### src/rtl/imem_port_if.sv
// Bundle of the fetch, loader and instruction-RAM signals around imem_port_arbiter.
// The slave modport is the arbiter's view; master is the requester/RAM environment.
interface imem_port_if #(
  parameter int ADDR_W = 8,
  parameter int DATA_W = 32
);
  logic              f_req;
  logic [ADDR_W-1:0] f_addr;
  logic              f_gnt;
  logic              f_rvalid;
  logic [DATA_W-1:0] f_rdata;

  logic              d_req;
  logic              d_we;
  logic [ADDR_W-1:0] d_addr;
  logic [DATA_W-1:0] d_wdata;
  logic              d_gnt;
  logic              d_rvalid;
  logic [DATA_W-1:0] d_rdata;

  logic              mem_en;
  logic              mem_we;
  logic [ADDR_W-1:0] mem_addr;
  logic [DATA_W-1:0] mem_wdata;
  logic [DATA_W-1:0] mem_rdata;

  modport slave (
    input  f_req, f_addr, d_req, d_we, d_addr, d_wdata, mem_rdata,
    output f_gnt, f_rvalid, f_rdata, d_gnt, d_rvalid, d_rdata,
    output mem_en, mem_we, mem_addr, mem_wdata
  );

  modport master (
    output f_req, f_addr, d_req, d_we, d_addr, d_wdata, mem_rdata,
    input  f_gnt, f_rvalid, f_rdata, d_gnt, d_rvalid, d_rdata,
    input  mem_en, mem_we, mem_addr, mem_wdata
  );
endinterface

### src/rtl/imem_port_arbiter.sv
// Shares a single-port instruction RAM between fetch and the debug loader, loader first
// with a starvation guard for fetch. Optional counters under IMEM_ARB_PERF_EN.
module imem_port_arbiter #(
  parameter int ADDR_W       = 8,
  parameter int DATA_W       = 32,
  parameter int STARVE_LIMIT = 4
) (
  input  logic        clk,
  input  logic        reset_n,
  imem_port_if.slave  bus
`ifdef IMEM_ARB_PERF_EN
  ,
  output logic [31:0] f_stall_cnt,
  output logic [31:0] d_grant_cnt
`endif
);

  localparam logic [3:0] LIMIT = 4'(STARVE_LIMIT);

  logic [3:0] starve_cnt;
  logic [3:0] starve_nxt;
  logic       gnt_f;
  logic       gnt_d;
  logic       vld_f_p1;
  logic       vld_d_p1;

  // Grants are masked while reset is held so no access leaks out during reset.
  always_comb begin
    gnt_f = reset_n & bus.f_req & (~bus.d_req | (starve_cnt == LIMIT));
    gnt_d = reset_n & bus.d_req & ~gnt_f;
  end

  always_comb begin
    bus.f_gnt     = gnt_f;
    bus.d_gnt     = gnt_d;
    bus.mem_en    = gnt_f | gnt_d;
    bus.mem_we    = gnt_d & bus.d_we;
    bus.mem_addr  = '0;
    bus.mem_wdata = '0;
    if (gnt_f) begin
      bus.mem_addr = bus.f_addr;
    end else if (gnt_d) begin
      bus.mem_addr  = bus.d_addr;
      bus.mem_wdata = bus.d_wdata;
    end
  end

  always_comb begin
    starve_nxt = starve_cnt;
    if (!bus.f_req || gnt_f) begin
      starve_nxt = '0;
    end else if (gnt_d) begin
      starve_nxt = (starve_cnt >= LIMIT) ? LIMIT : starve_cnt + 4'd1;
    end
  end

  always_ff @(posedge clk or negedge reset_n) begin
    if (!reset_n) begin
      starve_cnt <= '0;
    end else begin
      starve_cnt <= starve_nxt;
    end
  end

  // ---- stage p1: owner tag of the read issued last cycle ----
  always_ff @(posedge clk or negedge reset_n) begin
    if (!reset_n) begin
      vld_f_p1 <= 1'b0;
      vld_d_p1 <= 1'b0;
    end else begin
      vld_f_p1 <= gnt_f;
      vld_d_p1 <= gnt_d & ~bus.d_we;
    end
  end

  always_comb begin
    bus.f_rvalid = vld_f_p1;
    bus.d_rvalid = vld_d_p1;
    bus.f_rdata  = vld_f_p1 ? bus.mem_rdata : '0;
    bus.d_rdata  = vld_d_p1 ? bus.mem_rdata : '0;
  end

`ifdef IMEM_ARB_PERF_EN
  always_ff @(posedge clk or negedge reset_n) begin
    if (!reset_n) begin
      f_stall_cnt <= '0;
      d_grant_cnt <= '0;
    end else begin
      if (bus.f_req && !gnt_f) f_stall_cnt <= f_stall_cnt + 32'd1;
      if (gnt_d)               d_grant_cnt <= d_grant_cnt + 32'd1;
    end
  end
`endif

endmodule

### src/flat_wrapper.sv
// flat-port wrapper written by rule: the top's interface ports become plain ports
module imem_port_arbiter_flat 
#(
  parameter int ADDR_W       = 8,
  parameter int DATA_W       = 32,
  parameter int STARVE_LIMIT = 4
)
  (clk, reset_n, bus_f_req, bus_f_addr, bus_d_req, bus_d_we, bus_d_addr, bus_d_wdata, bus_mem_rdata, bus_f_gnt, bus_f_rvalid, bus_f_rdata, bus_d_gnt, bus_d_rvalid, bus_d_rdata, bus_mem_en, bus_mem_we, bus_mem_addr, bus_mem_wdata);
  imem_port_if #(.ADDR_W(ADDR_W), .DATA_W(DATA_W)) bus_i ();
  input  logic clk;
  input  logic reset_n;
  input wire logic [$bits(bus_i.f_req)-1:0] bus_f_req;
  input wire logic [$bits(bus_i.f_addr)-1:0] bus_f_addr;
  input wire logic [$bits(bus_i.d_req)-1:0] bus_d_req;
  input wire logic [$bits(bus_i.d_we)-1:0] bus_d_we;
  input wire logic [$bits(bus_i.d_addr)-1:0] bus_d_addr;
  input wire logic [$bits(bus_i.d_wdata)-1:0] bus_d_wdata;
  input wire logic [$bits(bus_i.mem_rdata)-1:0] bus_mem_rdata;
  output wire logic [$bits(bus_i.f_gnt)-1:0] bus_f_gnt;
  output wire logic [$bits(bus_i.f_rvalid)-1:0] bus_f_rvalid;
  output wire logic [$bits(bus_i.f_rdata)-1:0] bus_f_rdata;
  output wire logic [$bits(bus_i.d_gnt)-1:0] bus_d_gnt;
  output wire logic [$bits(bus_i.d_rvalid)-1:0] bus_d_rvalid;
  output wire logic [$bits(bus_i.d_rdata)-1:0] bus_d_rdata;
  output wire logic [$bits(bus_i.mem_en)-1:0] bus_mem_en;
  output wire logic [$bits(bus_i.mem_we)-1:0] bus_mem_we;
  output wire logic [$bits(bus_i.mem_addr)-1:0] bus_mem_addr;
  output wire logic [$bits(bus_i.mem_wdata)-1:0] bus_mem_wdata;
  assign bus_i.f_req = bus_f_req;
  assign bus_i.f_addr = bus_f_addr;
  assign bus_i.d_req = bus_d_req;
  assign bus_i.d_we = bus_d_we;
  assign bus_i.d_addr = bus_d_addr;
  assign bus_i.d_wdata = bus_d_wdata;
  assign bus_i.mem_rdata = bus_mem_rdata;
  assign bus_f_gnt = bus_i.f_gnt;
  assign bus_f_rvalid = bus_i.f_rvalid;
  assign bus_f_rdata = bus_i.f_rdata;
  assign bus_d_gnt = bus_i.d_gnt;
  assign bus_d_rvalid = bus_i.d_rvalid;
  assign bus_d_rdata = bus_i.d_rdata;
  assign bus_mem_en = bus_i.mem_en;
  assign bus_mem_we = bus_i.mem_we;
  assign bus_mem_addr = bus_i.mem_addr;
  assign bus_mem_wdata = bus_i.mem_wdata;
  imem_port_arbiter #(.ADDR_W(ADDR_W), .DATA_W(DATA_W), .STARVE_LIMIT(STARVE_LIMIT)) u_core (.clk(clk), .reset_n(reset_n), .bus(bus_i));
endmodule
### config.mk
export PLATFORM = asap7
export DESIGN_NAME = imem_port_arbiter_flat
export DESIGN_NICKNAME = d
export VERILOG_FILES = /design/src/rtl/imem_port_if.sv /design/src/rtl/imem_port_arbiter.sv /design/src/flat_wrapper.sv
export SDC_FILE = /design/constraint.sdc
export NUM_CORES = 1
export LEC_CHECK = 0
export ABC_AREA = 1
export BUFFER_PORTS_ARGS = -buffer_cell BUFx3_ASAP7_75t_R
export CAP_MARGIN = 20
export CORE_MARGIN = 1
export CORE_UTILIZATION = 30
export CORNER = TC
export DETAILED_ROUTE_END_ITERATION = 16
export PLACE_DENSITY = 0.73
export SLEW_MARGIN = 40
export SYNTH_ARGS = -nofsm -noshare
export SYNTH_HDL_FRONTEND = slang
export SYNTH_SLANG_ARGS = --single-unit
### constraint.sdc
# times in ps, capacitances in fF
create_clock -name clk -period 320 [get_ports clk]
set_input_delay 48 -clock clk [delete_from_list [all_inputs] [get_ports clk]]
set_output_delay 48 -clock clk [all_outputs]
set_load 2 [all_outputs]
Word level (Yosys, flattened, before mapping) --
Index checks and enable logic that the tools add are counted.
Storage, ports and cells: bits in registers 6, input port bits 85, output and inout bits 110, word-level logic and storage cells 29
Cells by class: $add $sub $neg 1, $lt $le $gt $ge 1, equal/unequal tests 1, multiplexer cells 9, bitwise operators 11, reductions and logical operators 3
Operator list (count):
- 32-bit 2-to-1 mux | 4
- 8-bit 2-to-1 mux | 2
- 4-bit 2-to-1 mux | 3
- 1-bit bitwise AND | 6
- 4-bit by 1-bit adder with 4-bit output, second input constant | 1
- 4-bit by 3-bit equality test with 1-bit output, second input constant | 1
- 4-bit by 3-bit >= comparator with 1-bit output, second input constant | 1
- 1-bit NOT | 3
- 1-bit bitwise OR | 2
- 2-bit nonzero test | 1
- 1-bit logical NOT | 1
- 1-bit logical OR | 1

Logic depth before layout (Yosys ltp) --
Gate-level depths: netlist (run 1).
depth after elaboration 7, mapped depth 6, depth with buffers taken out 4

Worst setup path before layout (run 1) --
No wires, ideal clock.
path kind reg-to-output, from register u_core.starve_cnt[0], to output bus_mem_wdata[12], arrival 215.0 ps, required time 272.0 ps, setup slack 57.0 ps, stages on the path, launching flop included 7, buffers on the path 2, path through DFFASRHQNx1 NAND2x1 OAI21x1 BUFx12f NAND2x2 BUFx6f AND3x2
On the way: longest elaborated chain between the ends 7
Ends and longest elaborated chain:
- from (decl) | line imem_port_arbiter.sv:20 | logic [3:0] starve_cnt;
- from (signal assigned) | line imem_port_arbiter.sv:61 | starve_cnt <= starve_nxt;
- 4-bit by 3-bit equality test with 1-bit output (*) | line imem_port_arbiter.sv:29 | gnt_f = reset_n & bus.f_req & (~bus.d_req | (starve_cnt == LIMIT));
- 1-bit bitwise OR (*) | line imem_port_arbiter.sv:29
- 1-bit bitwise AND (*) | line imem_port_arbiter.sv:29
- 1-bit NOT | line imem_port_arbiter.sv:30 | gnt_d = reset_n & bus.d_req & ~gnt_f;
- 1-bit bitwise AND | line imem_port_arbiter.sv:30
- 32-bit 2-to-1 mux | line imem_port_arbiter.sv:42 | end else if (gnt_d) begin
- 32-bit 2-to-1 mux (*) | line imem_port_arbiter.sv:40 | if (gnt_f) begin
- to (decl) | line flat_wrapper.sv:28 | output wire logic [$bits(bus_i.mem_wdata)-1:0] bus_mem_wdata;
Every way passes the cells marked *; elsewhere a longest branch is shown, timed or not.

Final worst setup path (run 1) --
from register u_core.starve_cnt[1], to output bus_mem_wdata[16]
The elaborated chain is that of the path after synthesis.

==> metrics.cfg, run 1 <==
[detailed_routing]
ant_nets=0
viasPerCell=5.15
first_pass_iters=2
wl_m3_um=269
wire_per_inst_um=1.53
wl_um=702
m2_length_um=218
num_vias=2364
wl_m4_um=136
drt_iter0_markers=22
drc=0

[logic_synthesis]
ys_types=19
syn-instance-count=204
ys_ff_latch=5
ys_seq_area_share_pct=9.53
avgSynthCellArea_um2=0.0975
syn_area_um2=19.9
yosysWarningCount=1

[timing]
worstMarginPinSlew_ps=124
fin_tns_setup_ps=0
slew_viol_final=0
period_needed_ps=306
holdWs_ps=5.68
relSlewSlack_pct=61.4
rsz0062_at_grt=no
fmax_mhz=3270
post-route-worst-setup-slack_ps=14.5
setup_viol=0
clock_skew_ps=1.60
fin_crit_sh_pct=95.5
hold_viol=0

[power]
intPower_mw=0.0752
seqPwrFrac_pct=9.8
p_switching_mw=0.0496
combPwrFrac_pct=74.5
swShare_pct=39.7
p_per_area_nw_per_um2=3240
power.total_mw=0.125
ir_drop_uv=1010
leakage_nw=43.5
p_clk_share_pct=15.7

[placement]
place_ws_ps=35.7
dpl.hpwl_um=639
gp_congestion=0.590
placed_cells=451
placed_area_um2=37.9
port_buffers=194

[layout]
final_common_cell=BUFx3
drive_above_1_share_pct=61.1
antenna_cells=0
final_util_pct=60.7
final_cell_mix=203 x BUFx3, 66 x NOR2x1, 49 x INVx1, 18 x AND3x2, 12 x OAI21x1
stdcell_area_um2=38.5
nNetsFinal=487
area_growth_pct=93.7
layout.cells.non_filler=459

[floorplan]
core_um2=63.4
io_pins=195
dieWidth_um=10.1
chipHeight_um=10.1
placementRows=29
start_util_pct=31.4
die_area_um2=103

[global_route]
grt_pass1_vias=2395
grt_overflow=0
grt_max_degree=34
grt_pass1_wl_um=1070
grtUsageTotal_pct=8.14

[critical_path]
crit_fanout=11
crit_slowest_cell=DFFASRHQNx1
cp.arrival_ps=258
crit_type=register to output port
start_kind=register
required_ps=272
max_stage_delay_ps=72
cp_cell_sequence=NAND2x1 > OAI21x1 > NAND2x2 > BUFx3 > AND3x2 > BUFx3
path_common_cell=BUFx3
worst_setup_path_end_kind=output port

[clock_tree]
clock_latency_ps=35
cts_tree=built
htreeDepth=1
cts_inserted_buffers=3
clk_pin_slew_ps=12
cts.sinks=5
cts_buffer_depth=2
ctsHoldBuffers=0
cts_root_buf=BUFx2
cts_resized=0

[job]
cap_violations=0

[status]
outcome=complete, no violations

[hold_path]
hold_path_class=input port to asynchronous set/reset pin

cells in the mapped netlist:
cell type / count / area share (%)
NOR2x1: 66 / 29
INVx1: 49 / 11
AND3x2: 18 / 9.2
BUFx2: 12 / 4.4
OAI21x1: 12 / 7.0
AND3x4: 11 / 11
NAND3x1: 8 / 6.5
AND2x2: 6 / 2.6
DFFASRHQNx1: 5 / 9.5
AND3x1: 4 / 1.8
BUFx6f: 3 / 2.2
AO21x1: 2 / 0.88
OR3x1: 2 / 0.88
AO32x1: 1 / 0.59
AOI21x1: 1 / 0.59
BUFx12f: 1 / 1.3
NAND2x1: 1 / 0.44
NAND2x2: 1 / 0.73
TIEHIx1: 1 / 0.22
kinds of logic (layout without fill, tap and decap cells):
family          after synthesis  count (layout)  synth area share, %
compound gates               16              16                 9.09
buf+inv                      65             258                 18.7
simple gates                117             117                 62.5
other cells                   1               5                0.220
flops                         5               5                 9.53
critical path: cells and delay by family (launching register included):
family                 cells  cell delay (ps)
AO/OA/AOI/OAI              1               18
buffers and inverters      2               53
flip-flops                 1               72
AND/OR/NAND/NOR            3               78
layer usage:
layer  vias to the layer above  part of all wire (%)  GRT usage, %
M1                         995                     -             -
M2                        1066                    31          14.9
M3                         215                    38          14.3
M4                          88                    19          6.89
M5                           0                    11          4.40
M6                           0                     0             0
M7                           -                     0             0
power by group through the flow:
stage | registers [mW] | logic [mW] | clock network, mW
after floorplan | 0.0126 | 0.0456 | 0
after global placement | 0.0126 | 0.0920 | 0
after detailed placement | 0.0126 | 0.0926 | 0
after CTS | 0.0122 | 0.0933 | 0.0201
after global routing | 0.0123 | 0.0971 | 0.0213
final | 0.0122 | 0.0930 | 0.0197
path summary, 6_finish.rpt:
check,from,endpoint,slack [ps],depth (start not counted)
min in group clk,bus_d_we,u_core.bus.d_rvalid,23,2
worst max register to register,u_core.starve_cnt[0],u_core.bus.d_rvalid,110,5
worst min-delay path,reset_n,u_core.bus.f_rvalid,6,1
worst max-delay path,u_core.starve_cnt[1],bus_mem_wdata[16],14,6
max in group asynchronous,reset_n,u_core.starve_cnt[1],300,1
worst min register to register,u_core.starve_cnt[1],u_core.starve_cnt[1],83,2
state kept, by name, indices dropped and copies added (netlist names):
| signal | cells |
|---|---|
| u_core.bus.f_rvalid | 1 |
| u_core.starve_cnt | 3 |
| u_core.bus.d_rvalid | 1 |
what timing repair did:
item	CTS	global route
setup endpoints to repair	10	17
pin swaps	0	1
setup buffers	1	3
final cells by class:
class	instances	area (um^2)
inverters	49	2.14
fillers	370	24.9
tie cells	5	0.219
clock buffers	4	0.292
repair buffers	205	18.1
well taps	58	1.69
flip-flops and latches	5	1.90
multi-input cells	133	14.2
Note: power is estimated with default switching activity, not from simulation.
==> run 2: changes to the inputs <==
- CELL_PAD_IN_SITES_DETAIL_PLACEMENT: not set -> 1
- CELL_PAD_IN_SITES_GLOBAL_PLACEMENT: not set -> 1
- CORE_UTILIZATION: 30 -> 22
- CTS_CLUSTER_SIZE: not set -> 25
- PLACE_DENSITY: 0.73 -> 0.83
==> run 2 against run 1 <==
Compared with the run above:
- flip-flop and latch count unchanged
- cell area increased by 0.98%
- first-iteration DRC count is 100% higher
- global-route usage down 0.67 points
- non-clock buffer count is the same
- combinational power grew 1%
- clock-buffer cell count unchanged
- routed wire length increased by 17%
- utilization is 16 points lower
- sequential share of layout area about the same
- critical endpoint is now bus_mem_wdata[15]
- largest cell class unchanged
==> metrics.cfg, run 2 (synthesis results as in run 1) <==
[status]
outcome=complete, no violations

[timing]
fin_crit_sh_pct=96.0  ; +0.55 points
relSlewSlack_pct=59.5  ; -1.9 points
holdWs_ps=3.02  ; -2.66 ps
fin_tns_setup_ps=0  ; unchanged
period_needed_ps=307  ; +1.75 ps
worstMarginPinSlew_ps=130  ; +6.15 ps
fmax_mhz=3250  ; -0.57%
hold_viol=0  ; unchanged
rsz0062_at_grt=no
setup_viol=0  ; unchanged
clock_skew_ps=2.55  ; +0.944 ps
slew_viol_final=0  ; unchanged

[critical_path]
cp_cell_sequence=NAND2x1 > OAI21x1 > NAND2x2 > BUFx6f > AND3x2 > BUFx3
crit_slowest_cell=DFFASRHQNx1
required_ps=272  ; about the same
cp.arrival_ps=259  ; +2 ps
crit_type=register to output port
start_kind=register
crit_fanout=15  ; +4
worst_setup_path_end_kind=output port
max_stage_delay_ps=70  ; -2 ps

[floorplan]
chipHeight_um=11.5  ; +13%
placementRows=34  ; +17%
io_pins=195  ; unchanged
die_area_um2=132  ; +29%
core_um2=86.8  ; +37%
start_util_pct=22.9  ; -8.4 points
dieWidth_um=11.5  ; +13%

[power]
leakage_nw=43.7  ; +0.52%
p_per_area_nw_per_um2=3260  ; +0.63%
ir_drop_uv=830  ; -18%

[placement]
dpl.hpwl_um=731  ; +14%
placed_area_um2=38.2  ; +0.77%
gp_congestion=0.560  ; -5.1%
port_buffers=194  ; unchanged

[detailed_routing]
num_vias=2486  ; +5.2%
wl_m3_um=334  ; +24%
viasPerCell=5.30  ; +2.9%
wl_m4_um=145  ; +6.6%
first_pass_iters=2  ; unchanged
wire_per_inst_um=1.75  ; +14%
drc=0  ; unchanged
wl_um=820  ; +17%
drt_iter0_markers=44  ; +100%
ant_nets=0  ; unchanged
m2_length_um=277  ; +27%

[clock_tree]
htreeDepth=1  ; unchanged
clock_latency_ps=37  ; about the same
cts.sinks=5  ; unchanged
cts_tree=built
cts_root_buf=BUFx2
clk_pin_slew_ps=14  ; +2 ps
cts_buffer_depth=2  ; unchanged
cts_inserted_buffers=3  ; unchanged

[hold_path]
hold_path_class=input port to asynchronous set/reset pin

[job]
cap_violations=0  ; unchanged

[global_route]
grt_overflow=0  ; unchanged
grt_pass1_vias=2622  ; +9.5%
grt_max_degree=35  ; +2.9%
grtUsageTotal_pct=7.47  ; -0.67 points
grt_pass1_wl_um=1300  ; +21%

[layout]
final_util_pct=44.8  ; -16 points
drive_above_1_share_pct=61.1  ; unchanged
antenna_cells=0  ; unchanged
final_cell_mix=201 x BUFx3, 66 x NOR2x1, 49 x INVx1, 18 x AND3x2, 12 x OAI21x1
area_growth_pct=95.6
nNetsFinal=487  ; unchanged
final_common_cell=BUFx3
top_register=u_core.starve_cnt
largest_register_ffs=3  ; unchanged
stdcell_area_um2=38.9  ; +0.98%

[run 2: changes by cell type in the layout (fill, tap and decap cells not counted)]
cell / previous run / this run
BUFx6f: 2 / 3
BUFx3: 203 / 201
BUFx4f: 0 / 1
[run 2: final timing paths]
path / from / to / slack, ps / depth (start not counted)
max in group asynchronous: reset_n / u_core.starve_cnt[2] / 300 / 1
worst max-delay path: u_core.starve_cnt[1] / bus_mem_wdata[15] / 13 / 6
worst max register to register: u_core.starve_cnt[1] / u_core.bus.d_rvalid / 112 / 6
worst min register to register: u_core.starve_cnt[1] / u_core.starve_cnt[1] / 95 / 3
min in group clk: bus_d_we / u_core.bus.d_rvalid / 23 / 2
worst min-delay path: reset_n / u_core.starve_cnt[1] / 3 / 1
[run 2: stage by stage]
step / setup slack (ps) / instances / power [mW]
floorplan: 57.0 / 208 / 0.0582
global placement: 39.7 / 461 / 0.105
detailed placement: 37.8 / 461 / 0.106
CTS: 1.40 / 466 / 0.127
global route: 3.20 / 469 / 0.133
finish: 12.7 / 469 / 0.127
[run 2: what timing repair did]
item                                   in CTS  in global routing
setup buffers                               1                  3
endpoints found under the hold margin       0                  0
gates cloned                                0                  0
setup endpoints to repair                  11                 22
hold buffers                                0                  0
pin swaps                                   0                  1
resized for setup                           0                  1
[run 2: report_power, final]
| group | internal, mW | leakage, nW | total [mW] | switching (mW) |
|---|---|---|---|---|
| Combinational | 0.0511 | 42.7 | 0.0940 | 0.0428 |
| Sequential | 0.0118 | 0.736 | 0.0122 | 0.000355 |
| Clock | 0.0125 | 0.273 | 0.0208 | 0.00824 |
[run 2: area by class of cell]
type | instances | area [um^2]
fill | 690 | 47.9
timing repair buffer | 205 | 18.1
multi-input combinational | 133 | 14.2
inverter | 49 | 2.14
tap | 68 | 1.98
sequential | 5 | 1.90
clock buffer | 4 | 0.292
tie | 5 | 0.219
[run 2: worst max-delay path, delay by kind of cell, from the launching register on]
kind / cells / cell delay [ps]
simple gates: 3 / 80
flops: 1 / 70
buf+inv: 2 / 51
compound gates: 1 / 18
[run 2: per-layer routing]
| layer | vias up | global-route usage, % | part of all wire, % |
|---|---|---|---|
| M4 | 80 | 5.77 | 18 |
| M7 | - | 0 | 0 |
| M2 | 1189 | 14.8 | 34 |
| M3 | 222 | 12.9 | 41 |
| M5 | 0 | 3.68 | 7.7 |
| M1 | 995 | - | - |
| M6 | 0 | 0 | 0 |
==> run 3: changes to the inputs <==
- CORE_UTILIZATION: 22 -> 23
- PLACE_DENSITY: 0.83 -> 0.86
- clock period: 320 -> 390 ps (I/O delays scaled with it)
==> run 3 against run 2 <==
Compared with the run above:
- sequential share of layout area is 0.089 points higher
- sequential power is 12% lower
- register-to-register slack better by 65 ps
- clock power is 22% lower
- clock-buffer cell count stayed put
- non-clock buffer count is 7 lower
- routed wire length is 2.3% lower
- combinational power is 21% lower
- worst hold slack better by 13 ps
- first-iteration DRC count is 32% higher
- via count is 3.8% lower
- flip-flop and latch count stayed put
- critical endpoint is now bus_mem_addr[2]
- largest cell class unchanged
- largest power group unchanged
==> metrics.cfg, run 3 (synthesis results as in run 1) <==
[global_route]
grtUsageTotal_pct=7.46  ; -0.015 points
grt_max_degree=35  ; unchanged
grt_pass1_wl_um=1220  ; -5.8%
grt_overflow=0  ; unchanged
grt_pass1_vias=2644  ; +0.84%

[timing]
post-route-worst-setup-slack_ps=38.0  ; +25.3 ps
period_needed_ps=352
slew_viol_final=0  ; unchanged
worstMarginPinSlew_ps=141  ; +11.2 ps
clock_skew_ps=1.44  ; -1.10 ps
fin_tns_setup_ps=0  ; unchanged
fin_crit_sh_pct=90.2
hold_viol=0  ; unchanged
setup_viol=0  ; unchanged
relSlewSlack_pct=55.9  ; -3.5 points
rsz0062_at_grt=no
holdWs_ps=15.9  ; +12.9 ps
fmax_mhz=2840

[clock_tree]
cts_inserted_buffers=3  ; unchanged
cts_post_setup_buffers_inserted=0  ; -1
cts_buffer_depth=2  ; unchanged
ctsHoldBuffers=0  ; unchanged
cts_tree=built
htreeDepth=1  ; unchanged
cts_root_buf=BUFx2
cts_resized=0  ; unchanged
clock_latency_ps=35  ; about the same
cts.sinks=5  ; unchanged
clk_pin_slew_ps=12  ; -2 ps

[power]
seqPwrFrac_pct=10.6  ; +1.0 points
swShare_pct=40.4  ; -0.078 points
p_clk_share_pct=16.0  ; -0.3 points
p_per_area_nw_per_um2=2660  ; -18%
p_switching_mw=0.0411  ; -20%
leakage_nw=42.5  ; -2.9%
combPwrFrac_pct=73.4  ; -0.6 points
intPower_mw=0.0606  ; -20%
ir_drop_uv=601  ; -28%
power.total_mw=0.102  ; -20%

[detailed_routing]
first_pass_iters=2  ; unchanged
num_vias=2391  ; -3.8%
m2_length_um=239  ; -14%
viasPerCell=5.18  ; -2.4%
ant_nets=0  ; unchanged
wire_per_inst_um=1.73  ; -0.84%
wl_m3_um=330  ; -1.2%
wl_m4_um=146  ; +0.69%
drc=0  ; unchanged
wl_um=801  ; -2.3%
drt_iter0_markers=58  ; +32%

[placement]
port_buffers=194  ; unchanged
gp_congestion=0.560  ; about the same
place_ws_ps=37.9  ; +0.113 ps
placed_area_um2=37.9  ; -0.69%
dpl.hpwl_um=734  ; +0.41%
placed_cells=458  ; -0.65%

[critical_path]
cp.arrival_ps=293  ; +34 ps
start_kind=input port
worst_setup_path_end_kind=output port
r2r_start=u_core.starve_cnt[0]
reg2reg_slack_ps=178  ; +65 ps
cp_cell_sequence=BUFx3 > AND2x2 > OAI21x1 > OAI21x1 > BUFx3
timing.rr.end=u_core.bus.d_rvalid
crit_fanout=34  ; +19
required_ps=332  ; +59 ps
crit_slowest_cell=AND2x2
reg2reg_depth=4  ; -2
max_stage_delay_ps=77  ; +7 ps
crit_type=input port to output port

[status]
outcome=complete, no violations

[layout]
top_register=u_core.starve_cnt
largest_register_ffs=3  ; unchanged
drive_above_1_share_pct=60.4  ; -0.69 points
stdcell_area_um2=38.2  ; -1.8%
final_common_cell=BUFx3
final_cell_mix=196 x BUFx3, 66 x NOR2x1, 49 x INVx1, 18 x AND3x2, 12 x OAI21x1
area_growth_pct=92.1
layout.cells.non_filler=462  ; -1.5%
final_util_pct=45.1  ; +0.22 points
nNetsFinal=480  ; -1.4%
antenna_cells=0  ; unchanged

[floorplan]
chipHeight_um=11.3  ; -1.8%
core_um2=84.8  ; -2.3%
placementRows=34  ; unchanged
io_pins=195  ; unchanged
start_util_pct=23.5  ; +0.54 points
die_area_um2=128  ; -3.6%
dieWidth_um=11.3  ; -1.8%

[job]
cap_violations=0  ; unchanged

[hold_path]
hold_path_class=input port to asynchronous set/reset pin

-- run 3: cell types whose count changed in the layout (fill, tap and decap cells not counted), sizes merged --
| cell | delta |
|---|---|
| BUF | -7 |
-- run 3: layout make-up --
type | instances | area (um^2)
timing repair buffer | 198 | 17.4
tap | 68 | 1.98
clock buffer | 4 | 0.292
sequential | 5 | 1.90
fill | 671 | 46.6
inverter | 49 | 2.14
tie | 5 | 0.219
multi-input combinational | 133 | 14.2
-- run 3: power groups by stage --
stage / Sequential [mW] / Clock (mW) / Combinational, mW
2_1_floorplan: 0.0103 / 0 / 0.0374
3_3_place_gp: 0.0109 / 0 / 0.0743
3_5_place_dp: 0.0109 / 0 / 0.0755
4_1_cts: 0.0108 / 0.0165 / 0.0756
5_1_grt: 0.0108 / 0.0171 / 0.0781
6_report: 0.0107 / 0.0163 / 0.0747
-- run 3: layer usage --
metal | track usage (%) | part of all wire [%] | vias up
M5 | 4.32 | 11 | 0
M7 | 0 | 0 | -
M6 | 0 | 0 | 0
M1 | - | - | 981
M3 | 14.1 | 41 | 223
M2 | 13.1 | 30 | 1105
M4 | 5.39 | 18 | 82
-- run 3: worst max path at each step --
| stage | endpoint | startpoint | cells past startpoint |
|---|---|---|---|
| after global placement | bus_mem_addr[1] | reset_n | 5 |
| after floorplan | bus_mem_wdata[12] | u_core.starve_cnt[0] | 6 |
| final | bus_mem_addr[2] | reset_n | 5 |
| after detailed placement | bus_mem_addr[2] | reset_n | 5 |
| after CTS | bus_mem_addr[2] | reset_n | 5 |
| after global routing | bus_mem_addr[2] | reset_n | 5 |
-- run 3: worst max-delay path: cells and delay by family --
family | cells | cell delay (ps)
AO/OA/AOI/OAI | 2 | 102
buffers and inverters | 2 | 47
AND/OR/NAND/NOR | 1 | 77
